The PDK used here is ASAP7 with modified .lib files: the timing, capacitance and power values were changed, while the .lef, .gds and wire RC files are unchanged. All results below are for the modified .lib, and differ from what the original PDK gives.

$ cat src/rtl/full_adder_test_top.sv
// Quiz harness: a golden and a gate-level 1-bit full adder side by side, with a clocked scoreboard.
// Optional macro FA_TEST_FAULT_INJECT_EN lets fault_inj invert the test sum to exercise the checker.
module full_adder_test_top #(
  parameter int CNT_W = 16
) (
  input  logic             clk,
  input  logic             rst,
  input  logic             a,
  input  logic             b,
  input  logic             cin,
  input  logic             fault_inj,
  output logic             out_true,
  output logic             cout_true,
  output logic             out_test,
  output logic             cout_test,
  output logic             match,
  output logic [CNT_W-1:0] vec_count,
  output logic [CNT_W-1:0] err_count,
  output logic             fail,
  output logic [2:0]       first_err_vec
);

  localparam logic [CNT_W-1:0] CNT_MAX = {CNT_W{1'b1}};

  logic s1;

  // Golden model: plain 2-bit arithmetic sum.
  assign {cout_true, out_true} = {1'b0, a} + {1'b0, b} + {1'b0, cin};

  assign s1        = a ^ b;
  assign cout_test = (a & b) | (s1 & cin);

`ifdef FA_TEST_FAULT_INJECT_EN
  assign out_test = s1 ^ cin ^ fault_inj;
`else
  logic unused_fault_inj;
  assign unused_fault_inj = fault_inj;
  assign out_test         = s1 ^ cin;
`endif

  assign match = (out_test == out_true) && (cout_test == cout_true);

  // NOTE: sequential state uses non-blocking assignments so every register sees pre-edge values.
  always_ff @(posedge clk) begin
    if (rst) begin
      vec_count     <= '0;
      err_count     <= '0;
      fail          <= 1'b0;
      first_err_vec <= 3'b000;
    end else begin
      if (vec_count != CNT_MAX) vec_count <= vec_count + CNT_W'(1);
      if (!match) begin
        if (err_count != CNT_MAX) err_count <= err_count + CNT_W'(1);
        // Only the first mismatch is captured; later ones leave the record alone.
        if (!fail) begin
          fail          <= 1'b1;
          first_err_vec <= {a, b, cin};
        end
      end
    end
  end

endmodule

$ cat config.mk
export PLATFORM = asap7
export DESIGN_NAME = full_adder_test_top
export DESIGN_NICKNAME = d
export VERILOG_FILES = /design/src/rtl/full_adder_test_top.sv
export SDC_FILE = /design/constraint.sdc
export NUM_CORES = 1
export LEC_CHECK = 0
export BUFFER_PORTS_ARGS = -buffer_cell BUFx2_ASAP7_75t_R
export CAP_MARGIN = 40
export CELL_PAD_IN_SITES_DETAIL_PLACEMENT = 0
export CELL_PAD_IN_SITES_GLOBAL_PLACEMENT = 1
export CORE_UTILIZATION = 30
export CORNER = TC
export CTS_CLUSTER_SIZE = 10
export DETAILED_ROUTE_END_ITERATION = 16
export PLACE_DENSITY_LB_ADDON = 0.08
export SYNTH_ARGS = -nofsm -noshare
export SYNTH_HDL_FRONTEND = slang
export SYNTH_SLANG_ARGS = --single-unit
export TC_NLDM_LIB_FILES = /design/modified/asap7sc7p5t_AO_RVT_TT_nldm_211120.lib /design/modified/asap7sc7p5t_INVBUF_RVT_TT_nldm_220122.lib /design/modified/asap7sc7p5t_OA_RVT_TT_nldm_211120.lib /design/modified/asap7sc7p5t_SIMPLE_RVT_TT_nldm_211120.lib /design/modified/asap7sc7p5t_SEQ_RVT_TT_nldm_220123.lib
$ cat constraint.sdc
# times in ps, capacitances in fF
create_clock -name clk -period 506 [get_ports clk]
set_input_delay 75.9 -clock clk [delete_from_list [all_inputs] [get_ports clk]]
set_output_delay 75.9 -clock clk [all_outputs]
set_load 5 [all_outputs]
$ cat asap7_excerpts/config.mk
# From asap7/config.mk (excerpt)
# The design's config.mk overrides what is set with ?=.
export DONT_USE_CELLS          = *x1p*_ASAP7* *xp*_ASAP7*
export DONT_USE_CELLS          += SDF* ICG*
export MIN_ROUTING_LAYER       ?= M2
export MIN_CLK_ROUTING_LAYER   ?= M4
export MAX_ROUTING_LAYER       ?= M7
$ cat asap7_excerpts/tech.lef
# From asap7/lef/asap7_tech_1x_201209.lef (excerpt)
LAYER M2
  TYPE ROUTING ;
  DIRECTION HORIZONTAL ;
  WIDTH 0.018 ;
  PITCH 0.045 0.036 ;
END M2
LAYER M3
  TYPE ROUTING ;
  DIRECTION VERTICAL ;
  PITCH 0.036 ;
  WIDTH 0.018 ;
END M3
LAYER M4
  TYPE ROUTING ;
  DIRECTION HORIZONTAL ;
  PITCH 0.048 ;
  WIDTH 0.024 ;
END M4
LAYER M5
  TYPE ROUTING ;
  DIRECTION VERTICAL ;
  PITCH 0.048 ;
  WIDTH 0.024 ;
END M5
LAYER M6
  TYPE ROUTING ;
  DIRECTION HORIZONTAL ;
  PITCH 0.064 ;
  WIDTH 0.032 ;
END M6
LAYER M7
  TYPE ROUTING ;
  DIRECTION VERTICAL ;
  PITCH 0.064 ;
  WIDTH 0.032 ;
  TYPE ROUTING ;
  DIRECTION VERTICAL ;
END M7
# From asap7/lef/asap7sc7p5t_28_R_1x_220121a.lef (excerpt)
SITE asap7sc7p5t
  CLASS CORE ;
  SIZE 0.054 BY 0.270 ;
END asap7sc7p5t
$ cat asap7_excerpts/setRC.tcl
# From asap7/setRC.tcl (excerpt)
# Resistance in kohm and capacitance in fF, per um of wire. Final timing uses extracted values instead.
set_layer_rc -layer M2 -resistance 4.62311E-02 -capacitance 1.84542E-01
set_layer_rc -layer M3 -resistance 3.63251E-02 -capacitance 1.53955E-01
set_layer_rc -layer M4 -resistance 2.03083E-02 -capacitance 1.89434E-01
set_layer_rc -layer M5 -resistance 1.93005E-02 -capacitance 1.71593E-01
set_layer_rc -layer M6 -resistance 1.18619E-02 -capacitance 1.76146E-01
set_layer_rc -layer M7 -resistance 1.25311E-02 -capacitance 1.47030E-01
set_wire_rc -signal -resistance 3.23151E-02 -capacitance 1.73323E-01
set_wire_rc -clock -resistance 5.13971E-02 -capacitance 1.44549E-01
$ cat asap7_excerpts/modified/cells.lib
/* Modified .lib (not the original ASAP7 values) */
/* An excerpt, not the whole library; the values are the modified ones that the flow read. It holds,
   for a selection of cell families, the type with the most instances after synthesis of run 1. Some
   cells of the worst setup path after layout of run 1 are included. Some of that path's arcs have
   their delay table, with only the index points near the path's slews and loads. The other tables
   are samples, cut to their first index points. Units and nominal conditions, the same in each
   file, are given once. Everything else is left out. */
/* /design/modified/asap7sc7p5t_AO_RVT_TT_nldm_211120.lib (modified) */
library (asap7sc7p5t_AO_RVT_TT_nldm_211120) {
  delay_model : table_lookup;
  capacitive_load_unit (1,ff);
  leakage_power_unit : "1pW";
  time_unit : "1ps";
  voltage_unit : "1V";
  nom_voltage : 0.7;
  lu_table_template (delay_template_7x7_x1) {
    variable_1 : input_net_transition;
    variable_2 : total_output_net_capacitance;
  }
  cell (AO21x1_ASAP7_75t_R) {
    area : 0.08748;
    leakage_power () {
      value : 252.373;
    }
    pin (Y) {
      direction : output;
      function : "(A1 * A2) + (B)";
      timing () {
        related_pin : "A1";
        timing_sense : positive_unate;
        timing_type : combinational;
        cell_rise (delay_template_7x7_x1) {
          index_1 ("5, 10");
          index_2 ("0.72, 1.44, 2.88");
          values ( \
            "14.6408, 17.5144, 22.7361", \
            "15.6136, 18.4858, 23.7027" \
          );
        }
      }
    }
    pin (A1) {
      direction : input;
      capacitance : 0.600507;
    }
    pin (A2) {
      direction : input;
      capacitance : 0.615622;
    }
    pin (B) {
      direction : input;
      capacitance : 0.616396;
    }
  }
}
/* /design/modified/asap7sc7p5t_INVBUF_RVT_TT_nldm_220122.lib (modified) */
library (asap7sc7p5t_INVBUF_RVT_TT_nldm_211120) {
  lu_table_template (delay_template_7x7_x1) {
    variable_1 : input_net_transition;
    variable_2 : total_output_net_capacitance;
  }
  power_lut_template (power_template_7x7_x1) {
    variable_1 : input_transition_time;
    variable_2 : total_output_net_capacitance;
  }
  cell (BUFx2_ASAP7_75t_R) {
    area : 0.0729;
    leakage_power () {
      value : 245.567;
    }
    pin (Y) {
      direction : output;
      function : "A";
      internal_power () {
        related_pin : "A";
        rise_power (power_template_7x7_x1) {
          index_1 ("5, 10");
          index_2 ("1.44, 2.88");
          values ( \
            "0.132083, 0.138399", \
            "0.129312, 0.135104" \
          );
        }
      }
    }
    pin (A) {
      direction : input;
      capacitance : 0.577021;
    }
  }
  cell (BUFx3_ASAP7_75t_R) {
    area : 0.08748;
    pin (Y) {
      direction : output;
      function : "A";
      timing () {
        related_pin : "A";
        timing_sense : positive_unate;
        timing_type : combinational;
        cell_fall (delay_template_7x7_x1) {
          index_1 ("10, 20, 40");
          index_2 ("5.76, 11.52, 23.04");
          values ( \
            "22.6209, 28.8265, 40.635", \
            "26.0147, 32.0628, 43.8605", \
            "32.0086, 38.2372, 49.9237" \
          );
        }
      }
    }
    pin (A) {
      direction : input;
      capacitance : 0.679957;
    }
  }
  cell (INVx1_ASAP7_75t_R) {
    area : 0.04374;
    leakage_power () {
      value : 71.1107;
    }
    pin (Y) {
      direction : output;
      function : "!A";
      timing () {
        related_pin : "A";
        timing_sense : negative_unate;
        timing_type : combinational;
        cell_rise (delay_template_7x7_x1) {
          index_1 ("5, 10, 20");
          index_2 ("0.72, 1.44, 2.88");
          values ( \
            "5.31851, 7.57776, 11.9931", \
            "6.69851, 8.94424, 13.3309", \
            "8.92676, 11.7568, 16.2967" \
          );
        }
      }
      internal_power () {
        related_pin : "A";
        rise_power (power_template_7x7_x1) {
          index_1 ("5, 10");
          index_2 ("0.72, 1.44, 2.88");
          values ( \
            "0.132518, 0.135985, 0.138328", \
            "0.126698, 0.129969, 0.130971" \
          );
        }
      }
    }
    pin (A) {
      direction : input;
      capacitance : 0.607529;
    }
  }
}
/* /design/modified/asap7sc7p5t_OA_RVT_TT_nldm_211120.lib (modified) */
library (asap7sc7p5t_OA_RVT_TT_nldm_211120) {
  lu_table_template (delay_template_7x7_x1) {
    variable_1 : input_net_transition;
    variable_2 : total_output_net_capacitance;
  }
  cell (OA211x2_ASAP7_75t_R) {
    area : 0.11664;
    leakage_power () {
      value : 231.331;
    }
    pin (Y) {
      direction : output;
      function : "(A1 * B * C) + (A2 * B * C)";
      timing () {
        related_pin : "A1";
        timing_sense : positive_unate;
        timing_type : combinational;
        cell_rise (delay_template_7x7_x1) {
          index_1 ("5, 10, 20");
          index_2 ("1.44, 2.88");
          values ( \
            "22.1418, 25.6656", \
            "23.3277, 26.8559", \
            "25.9327, 29.4482" \
          );
        }
      }
    }
    pin (A1) {
      direction : input;
      capacitance : 0.527139;
    }
    pin (A2) {
      direction : input;
      capacitance : 0.558261;
    }
    pin (B) {
      direction : input;
      capacitance : 0.425317;
    }
    pin (C) {
      direction : input;
      capacitance : 0.43681;
    }
  }
}
/* /design/modified/asap7sc7p5t_SIMPLE_RVT_TT_nldm_211120.lib (modified) */
library (asap7sc7p5t_SIMPLE_RVT_TT_nldm_211120) {
  lu_table_template (delay_template_7x7_x1) {
    variable_1 : input_net_transition;
    variable_2 : total_output_net_capacitance;
  }
  cell (AND3x1_ASAP7_75t_R) {
    area : 0.08748;
    leakage_power () {
      value : 115.874;
    }
    pin (Y) {
      direction : output;
      function : "(A * B * C)";
    }
    pin (A) {
      direction : input;
      capacitance : 0.631038;
    }
    pin (B) {
      direction : input;
      capacitance : 0.591726;
    }
    pin (C) {
      direction : input;
      capacitance : 0.59095;
    }
  }
  cell (AND3x2_ASAP7_75t_R) {
    area : 0.10206;
    pin (Y) {
      direction : output;
      function : "(A * B * C)";
      timing () {
        related_pin : "B";
        timing_sense : positive_unate;
        timing_type : combinational;
        cell_fall (delay_template_7x7_x1) {
          index_1 ("20, 40");
          index_2 ("1.44, 2.88, 5.76");
          values ( \
            "28.7109, 32.4392, 39.0016", \
            "36.5458, 40.42, 47.0691" \
          );
        }
      }
    }
    pin (A) {
      direction : input;
      capacitance : 0.63179;
    }
    pin (B) {
      direction : input;
      capacitance : 0.589361;
    }
    pin (C) {
      direction : input;
      capacitance : 0.625002;
    }
  }
  cell (FAx1_ASAP7_75t_R) {
    area : 0.20412;
    leakage_power () {
      value : 424.378;
    }
    pin (CON) {
      direction : output;
      function : "(!A * !B) + (!A * !CI) + (!B * !CI)";
      timing () {
        related_pin : "A";
        timing_sense : negative_unate;
        timing_type : combinational;
        cell_rise (delay_template_7x7_x1) {
          index_1 ("5, 10");
          index_2 ("0.72, 1.44, 2.88");
          values ( \
            "20.0122, 25.8827, 37.5595", \
            "21.6791, 27.6056, 39.2681" \
          );
        }
      }
    }
    pin (SN) {
      direction : output;
      function : "(A * B * !CI) + (A * !B * CI) + (!A * B * CI) + (!A * !B * !CI)";
    }
    pin (A) {
      direction : input;
      capacitance : 1.51638;
    }
    pin (B) {
      direction : input;
      capacitance : 1.65727;
    }
    pin (CI) {
      direction : input;
      capacitance : 1.2404;
    }
  }
  cell (NAND2x1_ASAP7_75t_R) {
    area : 0.08748;
    leakage_power () {
      value : 189.77;
    }
    pin (Y) {
      direction : output;
      function : "(!A) + (!B)";
      timing () {
        related_pin : "A";
        timing_sense : negative_unate;
        timing_type : combinational;
        cell_rise (delay_template_7x7_x1) {
          index_1 ("5, 10");
          index_2 ("0.72, 1.44");
          values ( \
            "8.30168, 10.673", \
            "9.674, 12.1232" \
          );
        }
      }
    }
    pin (A) {
      direction : input;
      capacitance : 1.00999;
    }
    pin (B) {
      direction : input;
      capacitance : 1.01014;
    }
  }
  cell (NOR2x1_ASAP7_75t_R) {
    area : 0.08748;
    leakage_power () {
      value : 97.6547;
    }
    pin (Y) {
      direction : output;
      function : "(!A * !B)";
      timing () {
        related_pin : "A";
        timing_sense : negative_unate;
        timing_type : combinational;
        cell_rise (delay_template_7x7_x1) {
          index_1 ("5, 10, 20");
          index_2 ("0.72, 1.44, 2.88");
          values ( \
            "9.97086, 12.985, 18.923", \
            "11.5862, 14.6242, 20.593", \
            "14.151, 17.5314, 23.5323" \
          );
        }
      }
    }
    pin (A) {
      direction : input;
      capacitance : 1.08147;
    }
    pin (B) {
      direction : input;
      capacitance : 1.09855;
    }
  }
  cell (OR4x1_ASAP7_75t_R) {
    area : 0.10206;
    leakage_power () {
      value : 151.894;
    }
    pin (Y) {
      direction : output;
      function : "(A) + (B) + (C) + (D)";
      timing () {
        related_pin : "C";
        timing_sense : positive_unate;
        timing_type : combinational;
        cell_fall (delay_template_7x7_x1) {
          index_1 ("20, 40, 80");
          index_2 ("0.72, 1.44");
          values ( \
            "53.8803, 59.5188", \
            "59.2048, 64.8252", \
            "67.4885, 73.36" \
          );
        }
      }
      timing () {
        related_pin : "D";
        timing_sense : positive_unate;
        timing_type : combinational;
        cell_fall (delay_template_7x7_x1) {
          index_1 ("40, 80");
          index_2 ("0.72, 1.44");
          values ( \
            "59.2865, 64.8992", \
            "66.0443, 71.8324" \
          );
        }
      }
    }
    pin (A) {
      direction : input;
      capacitance : 0.649831;
    }
    pin (B) {
      direction : input;
      capacitance : 0.601522;
    }
    pin (C) {
      direction : input;
      capacitance : 0.597077;
    }
    pin (D) {
      direction : input;
      capacitance : 0.618283;
    }
  }
  cell (OR5x1_ASAP7_75t_R) {
    area : 0.11664;
    pin (Y) {
      direction : output;
      function : "(A) + (B) + (C) + (D) + (E)";
      timing () {
        related_pin : "C";
        timing_sense : positive_unate;
        timing_type : combinational;
        cell_fall (delay_template_7x7_x1) {
          index_1 ("20, 40");
          index_2 ("1.44, 2.88, 5.76, 11.52");
          values ( \
            "69.9643, 80.0078, 96.3719, 124.728", \
            "75.3252, 85.3373, 101.711, 130.049" \
          );
        }
      }
    }
    pin (A) {
      direction : input;
      capacitance : 0.56316;
    }
    pin (B) {
      direction : input;
      capacitance : 0.511937;
    }
    pin (C) {
      direction : input;
      capacitance : 0.510127;
    }
    pin (D) {
      direction : input;
      capacitance : 0.510813;
    }
    pin (E) {
      direction : input;
      capacitance : 0.551479;
    }
  }
  cell (TIEHIx1_ASAP7_75t_R) {
    area : 0.04374;
    leakage_power () {
      value : 1.15742;
    }
    pin (H) {
      direction : output;
      function : "1";
    }
  }
}
/* /design/modified/asap7sc7p5t_SEQ_RVT_TT_nldm_220123.lib (modified) */
library (asap7sc7p5t_SEQ_RVT_TT_nldm_220123) {
  lu_table_template (delay_template_7x7) {
    variable_1 : input_net_transition;
    variable_2 : total_output_net_capacitance;
  }
  power_lut_template (passive_power_template_7x1) {
    variable_1 : input_transition_time;
  }
  cell (DFFHQNx1_ASAP7_75t_R) {
    area : 0.2916;
    leakage_power () {
      value : 477.853;
    }
    pin (QN) {
      direction : output;
      function : "IQN";
      timing () {
        related_pin : "CLK";
        timing_sense : non_unate;
        timing_type : rising_edge;
        cell_fall (delay_template_7x7) {
          index_1 ("20, 40");
          index_2 ("2.88, 5.76, 11.52");
          values ( \
            "90.1756, 107.702, 136.795", \
            "98.1108, 115.64, 144.755" \
          );
        }
      }
    }
    pin (CLK) {
      direction : input;
      capacitance : 0.588673;
      internal_power () {
        when : "(!D * !QN)";
        fall_power (passive_power_template_7x1) {
          index_1 ("5, 10");
          values ( \
            "0.4935, 0.490548" \
          );
        }
      }
    }
    pin (D) {
      direction : input;
      capacitance : 0.692939;
    }
    ff (IQN,IQNN) {
      clocked_on : "CLK";
      next_state : "!D";
    }
  }
}
Results with the modified .lib:
[The excerpt's cells in the synthesized netlist of run 1]
Instances and area
  BUFx2: count 26, area of all instances 1.895 um^2
  INVx1: count 22, area of all instances 0.962 um^2
  DFFHQNx1: count 16, area of all instances 4.666 um^2
  OA211x2: count 7, area of all instances 0.816 um^2
  OR4x1: count 7, area of all instances 0.714 um^2
  AO21x1: count 6, area of all instances 0.525 um^2
  NAND2x1: count 5, area of all instances 0.437 um^2
  AND3x1: count 4, area of all instances 0.350 um^2
  NOR2x1: count 4, area of all instances 0.350 um^2
  FAx1: count 1, area of all instances 0.204 um^2
  OR5x1: count 1, area of all instances 0.117 um^2
  AND3x2: count 1, area of all instances 0.102 um^2
  TIEHIx1: count 1, area of all instances 0.044 um^2
  types not in the excerpt (10): count 22, area of all instances 2.464 um^2
  all cells: count 123, area of all instances 13.647 um^2

[Cell delays on the worst setup path of the routed design of run 1]
With extracted wires. A load is pins plus wire; the timer also models wire resistance, so a delay can differ from the table's value at that load.
Launch
  kind: register to register
  launch clock arrival: 41.9 ps
Arcs
  DFFHQNx1: timing arc CLK to QN, edges rise to fall, input wire delay 0.0 ps, input slew 29.1 ps, fanout 5, output load 4.39 fF, cell delay 102.8 ps, output arrival 144.6 ps
  OR4x1: timing arc C to Y, edges fall to fall, input wire delay 0.3 ps, input slew 65.7 ps, fanout 1, output load 0.76 fF, cell delay 64.8 ps, output arrival 209.7 ps
  BUFx3: timing arc A to Y, edges fall to fall, input wire delay 0.0 ps, input slew 20.4 ps, fanout 10, output load 8.96 fF, cell delay 28.9 ps, output arrival 238.7 ps
  OR5x1: timing arc C to Y, edges fall to fall, input wire delay 1.1 ps, input slew 24.5 ps, fanout 4, output load 3.72 fF, cell delay 85.8 ps, output arrival 325.6 ps
  OR4x1: timing arc D to Y, edges fall to fall, input wire delay 0.3 ps, input slew 54.4 ps, fanout 1, output load 0.72 fF, cell delay 61.7 ps, output arrival 387.6 ps
  AND3x2: timing arc B to Y, edges fall to fall, input wire delay 0.1 ps, input slew 20.6 ps, fanout 1, output load 0.78 fF, cell delay 27.2 ps, output arrival 414.9 ps
At the end point
  arrival time: 414.9 ps
  required time: 547.7 ps
  slack: 132.7 ps

Results with the modified .lib:
==> results of run 1 <==
## final timing paths
check,start,end,cells past startpoint
worst max register to register,vec_count[2],vec_count[14],5
worst max-delay path,vec_count[2],vec_count[14],5
worst min-delay path,rst,vec_count[15],2
worst min register to register,vec_count[0],vec_count[0],1
## routing by layer
metal	share of wire [%]	track usage (%)	wire [um]	vias to the layer above
M2	36	8.29	96	496
M7	0	0	0	-
M4	10	2.36	28	26
M5	7.9	2.75	21	0
M6	0	0	0	0
M3	45	8.29	121	60
M1	-	-	-	398
## critical path, stage by stage (launching register included)
cell and delay [ps]:
DFFHQNx1 103, OR4x1 65, BUFx3 29, OR5x1 86
OR4x1 62, AND3x2 27
## power breakdown
group / switching, W / internal [W]
sequential: 0.000000669 / 0.0000324
clock: 0.0000133 / 0.00000473
combinational: 0.0000104 / 0.00000244
total: 0.0000244 / 0.0000396
## kinds of logic (layout without fill, tap and decap cells)
group,count (synthesis),in the layout
buffers and inverters,49,50
and+or+nand+nor,31,31
other,2,21
adders and majority gates,1,1
DFF,16,16
AOI/OAI and AO/OA,24,24
## through the flow
stage / hold slack (ps) / util [%] / std cells / power, W
CTS: 38.9 / 36.6 / 191 / 0.0000646
floorplan: 70.3 / - / 142 / 0.0000476
detailed placement: 93.5 / 36.1 / 188 / 0.0000474
global route: 38.2 / 36.6 / 191 / 0.0000661
global placement: 92.2 / 36.1 / 188 / 0.0000473
finish: 39.2 / 36.6 / 191 / 0.0000640
## placed cells by master (no fill, tap or decap), drive strengths merged
master	synthesis	routed
OA21	3	3
NOR2	4	4
OR3	6	6
OA31	1	1
OR2	2	2
BUF	27	28
TIELO	1	20
AO21	6	6
AND3	5	5
AOI21	3	3
INV	22	22
NAND2	5	5
AO31	1	1
TIEHI	1	1
OR4	8	8
DFFHQN	16	16
OA211	7	7
FA	1	1
OR5	1	1
OAI21	3	3
## cell type report
| cell class | count | area (um2) |
|---|---|---|
| clock buffer | 3 | 0.219 |
| fill | 275 | 27.5 |
| inverter | 22 | 0.962 |
| multi-input combinational | 56 | 5.89 |
| sequential | 16 | 4.67 |
| tap | 48 | 1.40 |
| tie | 21 | 0.919 |
| timing repair buffer | 25 | 1.84 |
==> results.md, run 1 <==
* Clk sink count at 16
* Reg clk slew, reported paths at 30 ps
* Post-cts resize count at 0
* Largest family of logic cells by synthesized area: buffers and inverters
* Asr flop ratio synth at 0%
* CORE AREA at 43.4 um2
* WL final at 267 um
* Worst Setup End Kind: flop
* Post-CTS Repair Setup Buffers at 0
* DP HPWL at 210 um
* Hold WC Path Type: input port to flop
* Register area share after synthesis at 34.2%
* Top cell type's share of synthesized area at 34.2%
* DRT antenna net count at 0
* CTS H-tree lvls at 1
* Hold Buf Count CTS at 0
* Worst slack, placed at 131 ps
* Largest net degree at the start of global routing at 14
* Placer Congestion at 0.515
* Yosys cell types at 23
* Outcome: completed
* IO Pins at 47
* Max reg flops at 16
* Final min period at 373 ps
* Avg Cell Area, Syn at 0.111 um2
* Ratio of cells with drive above 1 in the final layout at 30.8%
* Critical path class: flop to flop
* Final worst path period share at 73.8%
* Setup Total Neg Slack at 0 ps
* Largest registers: vec_count x16
* Post-synthesis compound-gate area fraction at 20.5%
* Register bit total from synthesis at 16
* Nets at 152
* Post-route cell area at 15.9 um2
* Crit path max fanout at 10
* Final worst setup slack at 133 ps
* Vias in the first global route at 1019
* Simple-gate portion of the synthesized area at 21.2%
* Initial core utilization at 31.5%
* Adder-Cell Fraction of Synth Area at 1.50%
* N_diodes at 0
* Placement Cell Area at 15.7 um2
* Synth area leaders: DFFHQNx1 34%, BUFx2 14%, INVx1 7.1%, OA211x2 6.0%, OR4x1 5.2%
* RSZ-0062 raised after global routing: no
* Synthesis-to-finish area growth at 16.5%
* Total track usage at 4.40%
* Headroom to the max-slew limit at 70.5%
* CTS Buf Count at 3
* Core Rows at 24
* Syn Inst Count at 123
* Worst VDD drop at 0.619 mV
* Initial drt markers at 9
* Max-cap violations at 0
* Critical path data required time at 548 ps
* R2r setup slk at 133 ps
* Vias per cell at 5.13
* Syn Std Cell Area at 13.6 um2
* Cell Pwr Density at 4030 nW/um2
* Clock Tree Root: BUFx2
* Die area at 76.5 um2
* Count leader, synth: BUFx2
* Via count at 980
* Wire per inst at 1.40 um
* Final setup viols at 0
* Setup Skew at 3.37 ps
* Remaining global-route overflow at 0
* Setup crit start kind: flop
* First-pass GRT wire length at 434 um
* Final routed DRC violation total at 0
* Final Hold Fails at 0
* Max Buffers Root-to-Sink at 2
* CP Data Arrival Time at 415 ps
* FMAX at 2680 MHz
* Drt pass-1 iters at 2
* # port buffers at 24
* Worst-Margin Slew at 94.4 ps
* Leak Pwr at 23.8 nW
* Most flops, register: vec_count
* Commonest register cell after synthesis: DFFHQNx1
* Clock Latency Late Sink at 42 ps
* CTS tree: done
* Die W at 8.74 um
* Die height at 8.74 um
* Yosys Warn Count at 1
* Xor/xnor cell area share of the yosys netlist at 0%
* Synth area leader: DFFHQNx1
* Max-slew violations at 0
* Top cells by count, synth: 26 x BUFx2, 22 x INVx1, 16 x DFFHQNx1
No activity file was read; power rests on OpenSTA's default activity.
==> inputs of run 2 (changes only) <==
==> constraint.sdc (replaced) <==
# times in ps, capacitances in fF
create_clock -name clk -period 360 [get_ports clk]
set_input_delay 54 -clock clk [delete_from_list [all_inputs] [get_ports clk]]
set_output_delay 54 -clock clk [all_outputs]
set_load 5 [all_outputs]
Results with the modified .lib:
==> results.md, run 2 (synthesis gave the netlist of run 1 again) <==
* # port buffers at 24
* Crit-path max cell delay at 90 ps
* M4 WL at 30 um
* FMAX at 3010 MHz
* Levels on crit path at 4
* CP dominant cell by count: OR4x1
* Hold Buf Count CTS at 0
* Max reg flops at 16
* Clk network pwr share at 29.6%
* Critical path data required time at 403 ps
* Switching Share at 38.7%
* DP HPWL at 229 um
* Cell Pwr Density at 5360 nW/um2
* Placer Congestion at 0.515
* CTS H-tree lvls at 1
* RSZ-0062 raised after global routing: no
* Final routed DRC violation total at 0
* Setup crit start kind: flop
* Final setup viols at 0
* Most common cell after layout, fill and taps aside: BUFx2
* Outcome: completed
* Drt pass-1 iters at 2
* CTS Buf Count at 3
* Setup Total Neg Slack at 0 ps
* Post-CTS Repair Setup Buffers at 0
* Critical path class: flop to flop
* Clk sink count at 16
* WL M2 at 96 um
* Vias per cell at 5.17
* Synthesis-to-finish area growth at 27.1%
* Die height at 8.74 um
* Leak Pwr at 29.5 nW
* WL final at 278 um
* Most flops, register: vec_count
* Clock Tree Root: BUFx2
* DRT antenna net count at 0
* Setup crit start: vec_count[3]
* Worst Setup End Kind: flop
* Post-cts resize count at 0
* Max Buffers Root-to-Sink at 2
* Hold WC Path Type: input port to flop
* Final worst path period share at 92.3%
* Die area at 76.5 um2
* Setup crit end: vec_count[14]
* Vias in the first global route at 1061
* Total track usage at 4.60%
* Wire per inst at 1.34 um
* R2R depth at 4
* CP bufs+invs at 0
* Core Rows at 24
* Gate power share at 21.0%
* Worst VDD drop at 1.02 mV
* Final Hold Fails at 0
* Remaining global-route overflow at 0
* WL M3 at 130 um
* First-pass GRT wire length at 452 um
* R2R Path End: vec_count[14]
* Final min period at 332 ps
* Clock Latency Late Sink at 43 ps
* Setup Skew at 3.43 ps
* CTS tree: done
* R2r setup slk at 28 ps
* Crit path max-delay family: simple AND/OR/NAND/NOR gates
* Critical-path cell list: OR4x1 > OR5x1 > OR4x1 > AND3x2
* Max-slew violations at 0
* Switch Pwr at 0.0000359 W
* Nets at 168
* Largest net degree at the start of global routing at 14
* Commonest cells after routing, fill and taps aside: 27 x BUFx2, 22 x INVx1, 20 x TIELOx1
* Initial core utilization at 31.5%
* Filler Cell Count at 277
* Ratio of cells with drive above 1 in the final layout at 38.1%
* Initial drt markers at 14
* P_int at 0.0000570 W
* Seq pwr share at 49.5%
* N_diodes at 0
* CORE AREA at 43.4 um2
* Die W at 8.74 um
* Worst-Margin Slew at 68.8 ps
* Headroom to the max-slew limit at 78.5%
* Reg clk slew, reported paths at 32 ps
* Worst reg2reg startpoint: vec_count[3]
* Worst hold slack at 15.8 ps
* Crit path max fanout at 4
* CP Data Arrival Time at 375 ps
* Crit-path slowest cell: OR5x1
* IO Pins at 47
* Largest registers: vec_count x16
* Via count at 1076
* Max-cap violations at 0
## run 2: cell types whose count changed in the layout (fill, tap and decap cells not counted), sizes merged
cell	delta
INV	+1
BUF	+16
## run 2: per-stage QoR
step	area, um2	utilization [%]	instances	total power [W]	setup slack, ps
3_5_place_dp	17.1	39.3	204	0.0000674	32.3
5_1_grt	17.4	40.0	208	0.0000962	19.5
3_3_place_gp	17.1	39.3	204	0.0000673	34.1
6_report	17.4	40.0	208	0.0000929	27.6
4_1_cts	17.4	40.0	208	0.0000935	25.1
2_1_floorplan	14.5	-	142	0.0000669	6.46
## run 2: worst min path at each step
stage	from	endpoint	slack, ps	cells after the start
CTS	rst	vec_count[15]	16	2
global route	rst	vec_count[15]	14	2
detailed placement	rst	vec_count[15]	72	2
finish	rst	vec_count[15]	16	2
floorplan	rst	vec_count[15]	48	1
global placement	rst	vec_count[15]	72	2
## run 2: final cells by class
type	instances	area [um2]	share of cell area [%]
inverters	22	0.962	5.55
clock buffers	3	0.219	1.26
multi-input cells	56	5.89	33.9
well taps	48	1.40	8.07
clock inverters	1	0.0583	0.336
repair buffers	41	3.24	18.7
flip-flops and latches	16	4.67	26.9
tie cells	21	0.919	5.29
## run 2: metal layers
| layer | share of wire (%) | track usage [%] |
|---|---|---|
| M2 | 35 | 8.36 |
| M3 | 47 | 8.91 |
| M4 | 11 | 2.57 |
| M5 | 7.6 | 2.81 |
| M6 | 0 | 0 |
| M7 | 0 | 0 |
## run 2: power groups by stage
| stage | Combinational, W | Clock (W) | Sequential (W) |
|---|---|---|---|
| 2_1_floorplan | 0.0000185 | 0 | 0.0000484 |
| 3_3_place_gp | 0.0000193 | 0 | 0.0000480 |
| 3_5_place_dp | 0.0000194 | 0 | 0.0000480 |
| 4_1_cts | 0.0000194 | 0.0000281 | 0.0000460 |
| 5_1_grt | 0.0000203 | 0.0000299 | 0.0000460 |
| 6_report | 0.0000195 | 0.0000275 | 0.0000460 |
